File: config.mk
export PLATFORM = ihp-sg13g2
export DESIGN_NAME = operand_entry_fsm
export DESIGN_NICKNAME = d
export VERILOG_FILES = /design/src/rtl/operand_entry_fsm.sv
export SDC_FILE = /design/constraint.sdc
export NUM_CORES = 1
export LEC_CHECK = 0
export ABC_CLOCK_PERIOD_IN_PS = 1700
export BUFFER_PORTS_ARGS = -buffer_cell sg13g2_buf_2
export CORE_MARGIN = 25
export CORE_UTILIZATION = 40
export CTS_CLUSTER_SIZE = 6
export DETAILED_ROUTE_END_ITERATION = 8
export PLACE_DENSITY = 0.59
export SETUP_SLACK_MARGIN = 0.5
export SLEW_MARGIN = 20
export SYNTH_ARGS = -nofsm -noshare
export SYNTH_HDL_FRONTEND = slang
export SYNTH_SLANG_ARGS = --single-unit
export TNS_END_PERCENT = 20
File: constraint.sdc
create_clock -name CLK -period 1.7 [get_ports CLK]
set_clock_uncertainty 0.2 [all_clocks]
set_input_delay 0.255 -clock CLK [delete_from_list [all_inputs] [get_ports CLK]]
set_output_delay 0.255 -clock CLK [all_outputs]
set_load 0.02 [all_outputs]
File: src/rtl/operand_entry_fsm.sv
// ASCII operand entry front end: "DD<Enter>DD<Enter><op>" -> registered X, Y, C0 with valid/ack.
// Optional macro ECHO_EN adds ECHO_VALID/ECHO_CHAR, a one-cycle copy of every transferred byte.
module operand_entry_fsm #(
  parameter int WIDTH   = 5,
  parameter int MAX_VAL = 15
) (
  input  logic             CLK,
  input  logic             RST,
  input  logic             CHAR_VALID,
  input  logic [7:0]       CHAR,
  output logic             CHAR_RDY,
  output logic [WIDTH-1:0] X,
  output logic [WIDTH-1:0] Y,
  output logic             C0,
  output logic             OP_VALID,
  input  logic             OP_ACK,
  output logic             ERR
`ifdef ECHO_EN
  ,
  output logic             ECHO_VALID,
  output logic [7:0]       ECHO_CHAR
`endif
);

  typedef enum logic [3:0] {
    X_TENS, X_ONES, X_ENT,
    Y_TENS, Y_ONES, Y_ENT,
    OP, DONE, ERROR
  } state_t;

  state_t state, state_next;

  logic       xfer;
  logic       is_digit, is_enter, is_plus, is_minus;
  logic [3:0] digit_val;
  logic [3:0] tens;
  logic [6:0] acc;
  logic [6:0] acc_sum;
  logic       acc_ok;
  logic       rdy_next, valid_next, err_next;

  assign xfer      = CHAR_VALID && CHAR_RDY;
  assign is_digit  = (CHAR >= 8'h30) && (CHAR <= 8'h39);
  assign is_enter  = (CHAR == 8'h0A) || (CHAR == 8'h0D);
  assign is_plus   = (CHAR == 8'h2B);
  assign is_minus  = (CHAR == 8'h2D);
  assign digit_val = CHAR[3:0];
  assign acc_sum   = ({3'b000, tens} * 7'd10) + {3'b000, digit_val};
  assign acc_ok    = (acc <= 7'(MAX_VAL));

  // Status flags are registered alongside the state so they change on the same edge.
  always_ff @(posedge CLK) begin
    if (RST) begin
      state    <= X_TENS;
      CHAR_RDY <= 1'b1;
      OP_VALID <= 1'b0;
      ERR      <= 1'b0;
    end else begin
      state    <= state_next;
      CHAR_RDY <= rdy_next;
      OP_VALID <= valid_next;
      ERR      <= err_next;
    end
  end

  always_comb begin
    state_next = state;
    case (state)
      X_TENS: if (xfer) state_next = is_digit ? X_ONES : ERROR;
      X_ONES: if (xfer) state_next = is_digit ? X_ENT  : ERROR;
      X_ENT:  if (xfer) state_next = (is_enter && acc_ok) ? Y_TENS : ERROR;
      Y_TENS: if (xfer) state_next = is_digit ? Y_ONES : ERROR;
      Y_ONES: if (xfer) state_next = is_digit ? Y_ENT  : ERROR;
      Y_ENT:  if (xfer) state_next = (is_enter && acc_ok) ? OP : ERROR;
      OP:     if (xfer) state_next = (is_plus || is_minus) ? DONE : ERROR;
      DONE:   if (OP_ACK) state_next = X_TENS;
      ERROR:  if (xfer && is_enter) state_next = X_TENS;
      default: state_next = X_TENS;
    endcase
  end

  always_comb begin
    rdy_next   = (state_next != DONE);
    valid_next = (state_next == DONE);
    err_next   = (state_next == ERROR);
  end

  always_ff @(posedge CLK) begin
    if (RST) begin
      tens <= '0;
      acc  <= '0;
      X    <= '0;
      Y    <= '0;
      C0   <= 1'b0;
    end else if (xfer) begin
      case (state)
        X_TENS, Y_TENS: if (is_digit) tens <= digit_val;
        X_ONES, Y_ONES: if (is_digit) acc <= acc_sum;
        X_ENT:          if (is_enter && acc_ok) X <= WIDTH'(acc);
        Y_ENT:          if (is_enter && acc_ok) Y <= WIDTH'(acc);
        OP: begin
          if (is_plus)  C0 <= 1'b0;
          if (is_minus) C0 <= 1'b1;
        end
        default: ;
      endcase
    end
  end

`ifdef ECHO_EN
  always_ff @(posedge CLK) begin
    if (RST) begin
      ECHO_VALID <= 1'b0;
      ECHO_CHAR  <= '0;
    end else begin
      ECHO_VALID <= xfer;
      if (xfer) ECHO_CHAR <= CHAR;
    end
  end
`endif

endmodule

==> flow_summary.rst, run 1 <==
.. list-table::
   :header-rows: 1

   * - Metric
     - Value
   * - Result of the run
     - completed
   * - Worst-path maximum fanout
     - 6
   * - Crit path from
     - ERR$_SDFF_PP0_
   * - Effective utilization at floorplan
     - 42.68%
   * - Wire length per cell
     - 20.58 um
   * - Largest incremental delay on the critical path
     - 0.22 ns
   * - GRT Overall Usage
     - 4.762%
   * - Cell types occupying the most area after synthesis
     - sg13g2_dfrbpq_1 41%, sg13g2_a21oi_1 5.9%, sg13g2_nand2_1 5.8%
   * - Number of global-route vias before repair
     - 1856
   * - Area share of the leading cell type in the synthesized netlist
     - 40.54%
   * - Cts hold-fix bufs
     - 0
   * - Buffers and inverters on the worst path
     - 1
   * - CP Cell Sequence
     - buf_1 > or2_1 > nor4_2 > or4_1 > and3_1
   * - Horizontal die dimension
     - 142.0 um
   * - Pins over their fanout limit
     - 0
   * - Antenna violation net count after detailed routing
     - 0
   * - Inserted tap cell count
     - 0
   * - Endpoint with the worst hold slack
     - acc[0]$_SDFFE_PP0P_
   * - Final weighted congestion in routability-driven placement
     - 0.4940
   * - Slowest cell on the critical path
     - sg13g2_dfrbpq_1
   * - FF-to-FF Start
     - ERR$_SDFF_PP0_
   * - Number of cells on the worst reg-to-reg path
     - 5
   * - Clk root buf
     - sg13g2_buf_4
   * - Max Slew Vio Count
     - 0
   * - Synth Warn #
     - 1
   * - Row count
     - 23
   * - Clock period minus worst slack
     - 1.365 ns
   * - Clock buffer count from CTS
     - 5
   * - Data required, critical path
     - 1.58 ns
   * - Launch point of the worst hold path
     - CHAR[0]
   * - Initial antenna violation count
     - 0
   * - Number of port buffers
     - 25
   * - Unique masters post-synth
     - 35
   * - Max-Cap Viols
     - 0
   * - Die Y
     - 142.0 um
   * - Unrepaired setup endpoints after global routing
     - true
   * - Achievable frequency
     - 0.7328 GHz
   * - Number of sinks on the clock net
     - 28
   * - Post-layout total power
     - 1.235 mW
   * - Count of cells along the worst hold path
     - 3
   * - Synth Instances
     - 235
   * - Wire length of the first global-routing pass
     - 10.90 mm
   * - Most area-hungry cell type in the Yosys netlist
     - sg13g2_dfrbpq_1
   * - Starting DRT DRC Count
     - 75
   * - Amount of wire on Metal4 after detailed routing
     - 121 um
   * - Register cell area after layout
     - 1377 sq um
   * - Final Hold Violating Endpoints
     - 0
   * - H-tree depth
     - 2
   * - Later-pin clock latency in the skew report
     - 0.20 ns
   * - Classification of the worst setup path
     - reg2reg
   * - Sequential area share after synthesis
     - 40.54%
   * - Clock-pin slew reported for the worst setup and hold paths after clock tree synthesis
     - 0.06 ns
   * - Ratio of routed vias to standard cells
     - 5.463
   * - Maximum count of clock buffers along a single path
     - 2
   * - Reg-to-reg endpoint
     - OP_VALID$_SDFF_PP0_
   * - Syn Std Cell Area
     - 3384 sq um
   * - Total Die Area
     - 20160 sq um
   * - Mean instance size in the synthesized netlist
     - 14.40 sq um
   * - Area Growth Syn to Fin
     - 24.77%
   * - Number of nets in the final layout
     - 336
   * - Reported leakage power
     - 247.9 nW
   * - Synthesis-stage register bit count
     - 28
   * - Total via count in the routed design
     - 1759
   * - Kind of end point of the critical path
     - flop
   * - Detailed-routing iteration count for the pre-antenna-repair pass
     - 4
   * - Final wirelength
     - 6.626 mm
   * - Crit-path leading delay family
     - simple AND/OR/NAND/NOR gates
   * - Endpoints failing setup
     - 0
   * - CTS tree
     - built
   * - Highest-count cells in the layout ignoring fill and taps
     - 34 x sg13g2_buf_1, 30 x sg13g2_buf_2, 28 x sg13g2_tiehi
   * - Number of diodes added for antenna fixing
     - 0
   * - Worst Hold Class
     - in2reg
   * - Data arrival time of the critical path
     - 1.24 ns
   * - Area of combinational cells with multiple inputs
     - 1878 sq um
   * - Final worst hold slack
     - 0.06873 ns
   * - Most common library cell in the layout ignoring fill and taps
     - sg13g2_buf_1
   * - Number of top-level pins
     - 26
   * - Areal power density over the cells
     - 292.5 nW/um^2
   * - Cell depth of the worst setup path
     - 5
   * - Final Util
     - 53.25%
   * - Setup slack, reg-to-reg
     - 0.34 ns
   * - Ratio of final minimum period to clock period
     - 80.27%
   * - Detailed placement HPWL
     - 5.192 mm
   * - DRC violation count after routing
     - 0
   * - Setup crit start kind
     - flop
   * - Rel. slew slack
     - 91.88%
   * - Metal3 routed wirelength
     - 2.813 mm
   * - Total negative slack for setup checks
     - 0 ns
   * - Standard cell core area
     - 7929 sq um
   * - Routed Metal2 length
     - 3.690 mm
   * - VDD IR max
     - 2.340 mV
   * - Overall overflow remaining after global route
     - 0
   * - Largest net degree at the start of global routing
     - 9
   * - Share of cells above drive strength 1
     - 18.01%
   * - Pin slew with the least headroom to its limit
     - 0.2036 ns
   * - Fill count
     - 468
[cells by family (layout without fill, tap and decap cells)]
kind of cell,Yosys count,after routing,synth area share (%)
AOI/OAI and AO/OA,50,50,14.42
other,1,28,0.2145
and+or+nand+nor,119,119,33.24
DFF,28,28,40.54
buffers and inverters,24,84,5.469
xor gates and xnor gates,8,8,3.432
muxes,5,5,2.681
[routing by layer]
layer	GRT usage [%]	vias to the layer above	part of all wire [%]
Metal5	0	-	0
Metal4	0.06974	0	1.8
Metal3	7.257	26	42
Metal2	12.32	751	56
Metal1	-	982	-
[power breakdown]
group	switching, mW	internal [mW]
Combinational	0.0544	0.0346
Sequential	0.00227	0.887
Clock	0.147	0.109
[how the worst max path moves through the flow]
stage,slack [ns],endpoint
final,0.34,OP_VALID$_SDFF_PP0_
after global routing,0.26,OP_VALID$_SDFF_PP0_
after CTS,0.33,OP_VALID$_SDFF_PP0_
after detailed placement,0.11,OP_VALID$_SDFF_PP0_
after global placement,0.11,OP_VALID$_SDFF_PP0_
after floorplan,0.25,OP_VALID$_SDFF_PP0_
[synthesized netlist by cell type]
cell              n
sg13g2_dfrbpq_1  28
sg13g2_or3_2      1
sg13g2_and3_1     3
sg13g2_and2_1     5
sg13g2_nor2_1    11
sg13g2_inv_1     10
sg13g2_or3_1      3
sg13g2_xor2_1     2
sg13g2_a21oi_1   22
sg13g2_xnor2_1    6
sg13g2_nand2b_2   1
sg13g2_buf_2      3
sg13g2_a21o_1     4
sg13g2_a221oi_1   3
sg13g2_nand2_1   27
sg13g2_nand3_1    6
sg13g2_buf_1      9
sg13g2_tiehi      1
sg13g2_mux2_1     5
sg13g2_nand2_2    1
sg13g2_nor3_2     1
sg13g2_nor2b_1    6
sg13g2_nand3b_1   3
sg13g2_o21ai_1   19
sg13g2_a22oi_1    2
sg13g2_buf_8      1
sg13g2_nand4_1    1
sg13g2_nor4_2     2
sg13g2_or2_1      9
sg13g2_nor4_1     4
sg13g2_or4_1      3
sg13g2_buf_4      1
sg13g2_and4_1     2
sg13g2_nand2b_1  18
sg13g2_nor3_1    12
[area by class of cell]
type,instances,share of cell area (%)
clock buffers,5,1.719
inverters,10,1.289
multi-input cells,182,44.48
flip-flops and latches,28,32.62
tie cells,28,4.813
repair buffers,69,15.08
[per-stage QoR]
step	cells	cell area, sq um	setup slack [ns]
final	322	4222	0.3353
after global placement	298	3896	0.1087
after CTS	318	4164	0.3300
after detailed placement	298	3896	0.1137
after floorplan	262	3632	0.2497
after global routing	322	4222	0.2568
[registers in the layout (all words and copies together), names as in the netlist]
signal,count
tens,4
OP_VALID,1
X,5
state,3
acc,7
C0,1
ERR,1
CHAR_RDY,1
Y,5
[worst reg2reg max path: cells and delay by family (launching register included)]
kind	cells	stage delay, ns
AND/OR/NAND/NOR	4	0.68
flip-flops	1	0.22
buffers and inverters	1	0.15
[timing repair]
action,CTS,global route
gates resized for setup,12,6
pin swaps,9,5
setup endpoints to repair,28,28
setup buffers,15,4
(Power assumes the default switching activity.)
==> run 2: changes to the inputs <==
--- a/config.mk
+++ b/config.mk
@@ -5,7 +5,7 @@
 export SDC_FILE = /design/constraint.sdc
 export NUM_CORES = 1
 export LEC_CHECK = 0
-export ABC_CLOCK_PERIOD_IN_PS = 1700
+export ABC_CLOCK_PERIOD_IN_PS = 1300
 export BUFFER_PORTS_ARGS = -buffer_cell sg13g2_buf_2
 export CORE_MARGIN = 25
 export CORE_UTILIZATION = 40
==> constraint.sdc (replaced) <==
create_clock -name CLK -period 1.3 [get_ports CLK]
set_clock_uncertainty 0.2 [all_clocks]
set_input_delay 0.195 -clock CLK [delete_from_list [all_inputs] [get_ports CLK]]
set_output_delay 0.195 -clock CLK [all_outputs]
set_load 0.02 [all_outputs]
==> run 2 against run 1 <==
Against the previous run:
- the run now ends with hold timing, setup timing unresolved
- sequential share of layout area fell by 3.1 points
- wire length rose by 6.5%
- die area did not move
- worst setup slack got worse by 0.38 ns
- utilization rose by 6.2 points
- power rose by 34%
- global-route usage rose by 0.29 points
- design area rose by 12%
- via count rose by 5.6%
- critical path type unchanged
==> flow_summary.rst, run 2 (same netlist as run 1, synthesis figures left out) <==
.. list-table::
   :header-rows: 1

   * - Metric
     - Value
   * - Amount of wire on Metal4 after detailed routing
     - 105 um
   * - Largest incremental delay on the critical path
     - 0.24 ns
   * - Final worst hold slack
     - -0.01127 ns
   * - Reported leakage power
     - 226.7 nW
   * - Unrepaired setup endpoints after global routing
     - true
   * - Instance count after placement with tap cells included
     - 332
   * - Part of the power in registers
     - 70.2%
   * - Grt Metal4 use
     - 0%
   * - Metal3 track demand over resource in global routing
     - 7.097%
   * - Share of total power in the clock network
     - 22.0%
   * - Detailed-routing iteration count for the pre-antenna-repair pass
     - 4
   * - Reported net switching power
     - 0.2756 mW
   * - Number of flip-flops in the largest register
     - 7
   * - Maximum count of clock buffers along a single path
     - 2
   * - Max Slew Vio Count
     - 0
   * - Fill count
     - 454
   * - Number of global-route vias before repair
     - 1883
   * - Kind of end point of the critical path
     - flop
   * - Final Cell Area
     - 4716 sq um
   * - DRC violation count after routing
     - 0
   * - Wire length per cell
     - 20.29 um
   * - Pins over their fanout limit
     - 0
   * - Die Y
     - 142.0 um
   * - Max-Cap Viols
     - 0
   * - Final wirelength
     - 7.060 mm
   * - Effective utilization at floorplan
     - 42.68%
   * - Post-layout total power
     - 1.659 mW
   * - Ratio of routed vias to standard cells
     - 5.339
   * - Inserted tap cell count
     - 0
   * - Clock-pin slew reported for the worst setup and hold paths after clock tree synthesis
     - 0.06 ns
   * - Rel. slew slack
     - 91.57%
   * - Most common library cell in the layout ignoring fill and taps
     - sg13g2_buf_1
   * - Horizontal die dimension
     - 142.0 um
   * - Violations in the final reports
     - hold timing, setup timing
   * - Classification of the worst setup path
     - reg2reg
   * - Number of port buffers
     - 25
   * - Endpoints failing setup
     - 16
   * - Count of cells along the worst hold path
     - 2
   * - Most flop-heavy register
     - acc
   * - Register cell area after layout
     - 1393 sq um
   * - Smallest setup slack after layout
     - -0.04318 ns
   * - Ratio of final minimum period to clock period
     - 103.3%
   * - Result of the run
     - finished, violations left
   * - Share of cells above drive strength 1
     - 22.99%
   * - Routed Metal2 length
     - 4.154 mm
   * - Data arrival time of the critical path
     - 1.23 ns
   * - Largest net degree at the start of global routing
     - 9
   * - Standard cell core area
     - 7929 sq um
   * - Data required, critical path
     - 1.19 ns
   * - Worst-path maximum fanout
     - 7
   * - Number of cells on the worst reg-to-reg path
     - 7
   * - Number of diodes added for antenna fixing
     - 0
   * - VDD IR max
     - 3.799 mV
   * - Setup crit start kind
     - flop
   * - Initial antenna violation count
     - 0
   * - Detailed placement HPWL
     - 5.544 mm
   * - Wire length of the first global-routing pass
     - 11.62 mm
   * - Cell depth of the worst setup path
     - 7
   * - CTS tree
     - built
   * - GRT Overall Usage
     - 5.051%
   * - Clock buffer count from CTS
     - 5
   * - Highest-count cells in the layout ignoring fill and taps
     - 54 x sg13g2_buf_1, 28 x sg13g2_tiehi, 23 x sg13g2_nand2_1
   * - Clk root buf
     - sg13g2_buf_4
   * - Antenna violation net count after detailed routing
     - 0
   * - Part of the power in combinational logic
     - 7.8%
   * - Number of top-level pins
     - 26
   * - Row count
     - 23
   * - Pin slew with the least headroom to its limit
     - 0.2113 ns
   * - Overall overflow remaining after global route
     - 0
   * - Areal power density over the cells
     - 351.8 nW/um^2
   * - H-tree depth
     - 2
   * - Total via count in the routed design
     - 1858
   * - Achievable frequency
     - 0.7445 GHz
   * - Crit-path leading delay family
     - simple AND/OR/NAND/NOR gates
   * - Worst Hold Class
     - in2reg
   * - Global routing Metal2 resource utilization
     - 13.92%
   * - Total Die Area
     - 20160 sq um
   * - Net switching fraction of the power
     - 16.61%
   * - Starting DRT DRC Count
     - 132
   * - Area of combinational cells with multiple inputs
     - 1909 sq um
   * - Largest registers ranked by flip-flop count
     - acc (7), X (5), Y (5)
   * - Dpl cell area
     - 4262 sq um
   * - Number of sinks on the clock net
     - 28
   * - Final weighted congestion in routability-driven placement
     - 0.4938
   * - Buffers and inverters on the worst path
     - 2
   * - Later-pin clock latency in the skew report
     - 0.20 ns
   * - Total internal power
     - 1.383 mW
   * - Metal3 routed wirelength
     - 2.800 mm
   * - Clock period minus worst slack
     - 1.343 ns
   * - CP Cell Sequence
     - nand2_2 > or3_2 > buf_1 > nor3_2 > buf_8 > mux2_1 > nor2_2
   * - Area Growth Syn to Fin
     - 39.36%
   * - Post-route non-filler standard cell count
     - 348
   * - Layer carrying the most global-route usage
     - Metal2
   * - Number of nets in the final layout
     - 359
   * - Slowest cell on the critical path
     - sg13g2_or3_2
   * - Final Hold Violating Endpoints
     - 4
==> run 2: power by group through the flow <==
stage / Clock (mW) / Combinational (mW) / Sequential, mW
after detailed placement: 0 / 0.123 / 1.18
after floorplan: 0 / 0.0743 / 1.18
final: 0.365 / 0.129 / 1.16
after global placement: 0 / 0.123 / 1.18
after global routing: 0.412 / 0.146 / 1.16
after CTS: 0.379 / 0.126 / 1.16
==> run 2: routing by layer <==
metal   up-vias  part of all wire (%)
Metal5        -                     0
Metal4        0                   1.5
Metal3       28                    40
Metal2      803                    59
Metal1     1027                     -
==> run 2: path summary, 6_finish.rpt <==
path / slack [ns] / from / endpoint
worst max-delay path: -0.04 / CHAR_RDY$_SDFF_PP1_ / tens[2]$_SDFFE_PP0P_
worst min-delay path: -0.01 / RST / tens[0]$_SDFFE_PP0P_
worst max register to register: -0.04 / CHAR_RDY$_SDFF_PP1_ / tens[2]$_SDFFE_PP0P_
worst min register to register: 0.10 / X[4]$_SDFFE_PP0P_ / X[4]$_SDFFE_PP0P_
==> run 2: worst register-to-register path: stages (launching register included) <==
cell and delay, ns:
sg13g2_dfrbpq_2 0.20, sg13g2_nand2_2 0.09, sg13g2_or3_2 0.24, sg13g2_buf_1 0.09, sg13g2_nor3_2 0.10, sg13g2_buf_8 0.11
sg13g2_mux2_1 0.16, sg13g2_nor2_2 0.05
==> run 2: what timing repair did <==
item	CTS	global route
resized for setup	29	13
setup buffers	3	5
hold endpoints to repair	5	3
setup endpoints to repair	42	42
pin swaps	17	5
==> run 2: metrics by stage <==
step / setup TNS, ns / hold WS [ns] / setup WS [ns] / util (%)
floorplan: -0.2520 / 0.08366 / -0.09030 / -
global placement: -1.923 / 0.06459 / -0.1228 / 53.75
detailed placement: -2.224 / 0.07296 / -0.1584 / 53.75
CTS: -0.3630 / -0.01813 / -0.04945 / 58.05
global route: -2.060 / -0.01550 / -0.1206 / 59.47
finish: -0.3774 / -0.01127 / -0.04318 / 59.47
==> run 2: final cells by class <==
cell class	instances	area share (%)
Inverter	10	1.154
Timing Repair Buffer	92	22.51
Multi-Input combinational cell	182	40.48
Tie cell	28	4.309
Sequential cell	28	29.55
Clock buffer	8	2.001
==> run 3: changes to the inputs <==
--- a/config.mk
+++ b/config.mk
@@ -5,7 +5,7 @@
 export SDC_FILE = /design/constraint.sdc
 export NUM_CORES = 1
 export LEC_CHECK = 0
-export ABC_CLOCK_PERIOD_IN_PS = 1300
+export ABC_CLOCK_PERIOD_IN_PS = 1600
 export BUFFER_PORTS_ARGS = -buffer_cell sg13g2_buf_2
 export CORE_MARGIN = 25
 export CORE_UTILIZATION = 40
==> constraint.sdc (replaced) <==
create_clock -name CLK -period 1.6 [get_ports CLK]
set_clock_uncertainty 0.2 [all_clocks]
set_input_delay 0.24 -clock CLK [delete_from_list [all_inputs] [get_ports CLK]]
set_output_delay 0.24 -clock CLK [all_outputs]
set_load 0.02 [all_outputs]
==> run 3 against run 2 <==
Against the previous run:
- the run now ends clean
- critical path depth shrank 2
- utilization fell by 7.0 points
- via count down 2.4%
- clock power shrank 19%
- first-iteration DRC count is 6.8% lower
- worst setup slack improved by 0.31 ns
- count of clock-buffer cells in the layout is the same
- critical path type unchanged
- sequential cell count is the same
==> flow_summary.rst, run 3 (same netlist as run 1, synthesis figures left out) <==
.. list-table::
   :header-rows: 1

   * - Metric
     - Value
   * - Initial antenna violation count
     - 0
   * - Part of the power in registers
     - 71.1%
   * - Effective utilization at floorplan
     - 42.68%
   * - CP Cell Sequence
     - nand2_2 > or3_2 > nor4_2 > or4_1 > and3_1
   * - Worst-path maximum fanout
     - 6
   * - Unrepaired setup endpoints after global routing
     - true
   * - Share of total power in the clock network
     - 22.1%
   * - Data required, critical path
     - 1.47 ns
   * - Antenna violation net count after detailed routing
     - 0
   * - Clock-pin slew reported for the worst setup and hold paths after clock tree synthesis
     - 0.06 ns
   * - Cell depth of the worst setup path
     - 5
   * - Result of the run
     - completed
   * - Inserted tap cell count
     - 0
   * - Detailed-routing iteration count for the pre-antenna-repair pass
     - 4
   * - Data arrival time of the critical path
     - 1.21 ns
   * - Ratio of final minimum period to clock period
     - 83.50%
   * - Crit path from
     - CHAR_RDY$_SDFF_PP1_
   * - Areal power density over the cells
     - 319.7 nW/um^2
   * - Worst Hold Class
     - in2reg
   * - Fill count
     - 464
   * - Ratio of routed vias to standard cells
     - 5.651
   * - Final worst hold slack
     - 0.06064 ns
   * - Total Die Area
     - 20160 sq um
   * - Share of cells above drive strength 1
     - 17.13%
   * - Post-layout total power
     - 1.329 mW
   * - Clk root buf
     - sg13g2_buf_4
   * - Max Slew Vio Count
     - 0
   * - Part of the power in combinational logic
     - 6.7%
   * - Number of global-route vias before repair
     - 1814
   * - Maximum count of clock buffers along a single path
     - 2
   * - Final weighted congestion in routability-driven placement
     - 0.4853
   * - Total via count in the routed design
     - 1814
   * - Final Hold Violating Endpoints
     - 0
   * - Later-pin clock latency in the skew report
     - 0.20 ns
   * - Wire length of the first global-routing pass
     - 10.74 mm
   * - GRT Overall Usage
     - 4.671%
   * - Endpoints failing setup
     - 0
   * - Worst setup timing slack at the placement stage
     - 0.08471 ns
   * - Classification of the worst setup path
     - reg2reg
   * - Area of combinational cells with multiple inputs
     - 1854 sq um
   * - H-tree depth
     - 2
   * - Standard cell core area
     - 7929 sq um
   * - Buffers and inverters on the worst path
     - 0
   * - Total internal power
     - 1.113 mW
   * - Clock buffer count from CTS
     - 5
   * - Largest incremental delay on the critical path
     - 0.25 ns
   * - VDD IR max
     - 6.951 mV
   * - Number of sinks on the clock net
     - 28
   * - Smallest setup slack after layout
     - 0.2640 ns
   * - Max-Cap Viols
     - 0
   * - Largest registers ranked by flip-flop count
     - acc (7), X (5), Y (5)
   * - Horizontal die dimension
     - 142.0 um
   * - Detailed placement HPWL
     - 5.049 mm
   * - Total negative slack for setup checks
     - 0 ns
   * - Starting DRT DRC Count
     - 123
   * - Number of cells on the worst reg-to-reg path
     - 5
   * - Setup crit start kind
     - flop
   * - Net switching fraction of the power
     - 16.22%
   * - Final wirelength
     - 6.564 mm
   * - Rel. slew slack
     - 91.12%
   * - Number of diodes added for antenna fixing
     - 0
   * - Register cell area after layout
     - 1379 sq um
   * - CTS tree
     - built
   * - Reported net switching power
     - 0.2155 mW
   * - Row count
     - 23
   * - Crit-path leading delay family
     - simple AND/OR/NAND/NOR gates
   * - Achievable frequency
     - 0.7485 GHz
   * - Largest net degree at the start of global routing
     - 9
   * - Number of port buffers
     - 25
   * - Setup slack, reg-to-reg
     - 0.26 ns
   * - Most flop-heavy register
     - acc
   * - FF-to-FF Start
     - CHAR_RDY$_SDFF_PP1_
   * - Pin slew with the least headroom to its limit
     - 0.2225 ns
   * - Area Growth Syn to Fin
     - 22.84%
   * - Reg-to-reg endpoint
     - OP_VALID$_SDFF_PP0_
   * - Wire length per cell
     - 20.45 um
   * - Most common library cell in the layout ignoring fill and taps
     - sg13g2_buf_1
   * - DRC violation count after routing
     - 0
   * - Highest-count cells in the layout ignoring fill and taps
     - 33 x sg13g2_buf_1, 32 x sg13g2_buf_2, 28 x sg13g2_tiehi
   * - Die Y
     - 142.0 um
   * - Kind of end point of the critical path
     - flop
   * - Number of flip-flops in the largest register
     - 7
   * - Pins over their fanout limit
     - 0
   * - Worst setup path end
     - OP_VALID$_SDFF_PP0_
   * - Reported leakage power
     - 252.7 nW
   * - Number of top-level pins
     - 26
   * - Overall overflow remaining after global route
     - 0
   * - Slowest cell on the critical path
     - sg13g2_or3_2
   * - Clock period minus worst slack
     - 1.336 ns
   * - Number of nets in the final layout
     - 332
==> run 3: cell types whose count changed in the layout (fill, tap and decap cells not counted), sizes merged <==
| cell | previous run | this run |
|---|---|---|
| dlygate4sd3 | 0 | 1 |
| buf | 100 | 72 |
==> run 3: per-layer routing <==
metal,up-vias,wire length (um),GRT usage [%]
Metal3,35,2774,7.026
Metal5,-,0,0
Metal1,975,-,-
Metal2,804,3661,12.27
Metal4,0,127,0
==> run 3: worst register-to-register path, stage delays in order, from the launching register on <==
cell             delay (ns)
sg13g2_dfrbpq_2        0.19
sg13g2_nand2_2         0.08
sg13g2_or3_2           0.25
sg13g2_nor4_2          0.20
sg13g2_or4_1           0.18
sg13g2_and3_1          0.12
==> run 3: layout make-up <==
cell class	instances	area share (%)
multi-input cells	182	44.61
clock buffers	8	2.270
repair buffers	65	13.75
inverters	10	1.309
flip-flops and latches	28	33.17
tie cells	28	4.889
==> run 3: power groups by stage <==
stage / Sequential (mW) / Combinational [mW] / Clock, mW
6_report: 0.945 / 0.0893 / 0.294
3_3_place_gp: 0.960 / 0.0849 / 0
5_1_grt: 0.944 / 0.100 / 0.331
3_5_place_dp: 0.960 / 0.0851 / 0
4_1_cts: 0.944 / 0.0878 / 0.309
2_1_floorplan: 0.960 / 0.0604 / 0
==> run 3: worst min path at each step <==
stage / depth (start not counted) / startpoint / endpoint
after global routing: 3 / CHAR[0] / acc[0]$_SDFFE_PP0P_
final: 3 / CHAR[0] / acc[0]$_SDFFE_PP0P_
after floorplan: 2 / acc[0]$_SDFFE_PP0P_ / Y[0]$_SDFFE_PP0P_
after global placement: 2 / X[4]$_SDFFE_PP0P_ / X[4]$_SDFFE_PP0P_
after detailed placement: 1 / Y[4]$_SDFFE_PP0P_ / Y[4]$_SDFFE_PP0P_
after CTS: 3 / CHAR[0] / acc[0]$_SDFFE_PP0P_
==> run 3: per-stage QoR <==
stage,instance area (sq um),cells,util [%]
after global placement,3896,297,49.13
final,4157,321,52.43
after CTS,4119,317,51.95
after detailed placement,3896,297,49.13
after floorplan,3634,262,-
after global routing,4157,321,52.43
==> run 3: timing repair <==
action / in CTS / in global routing
setup buffers: 11 / 4
gates resized for setup: 9 / 3
pin swaps: 5 / 2
hold buffers: 1 / 0
hold endpoints to repair: 3 / 0
endpoints found under the setup margin: 28 / 28
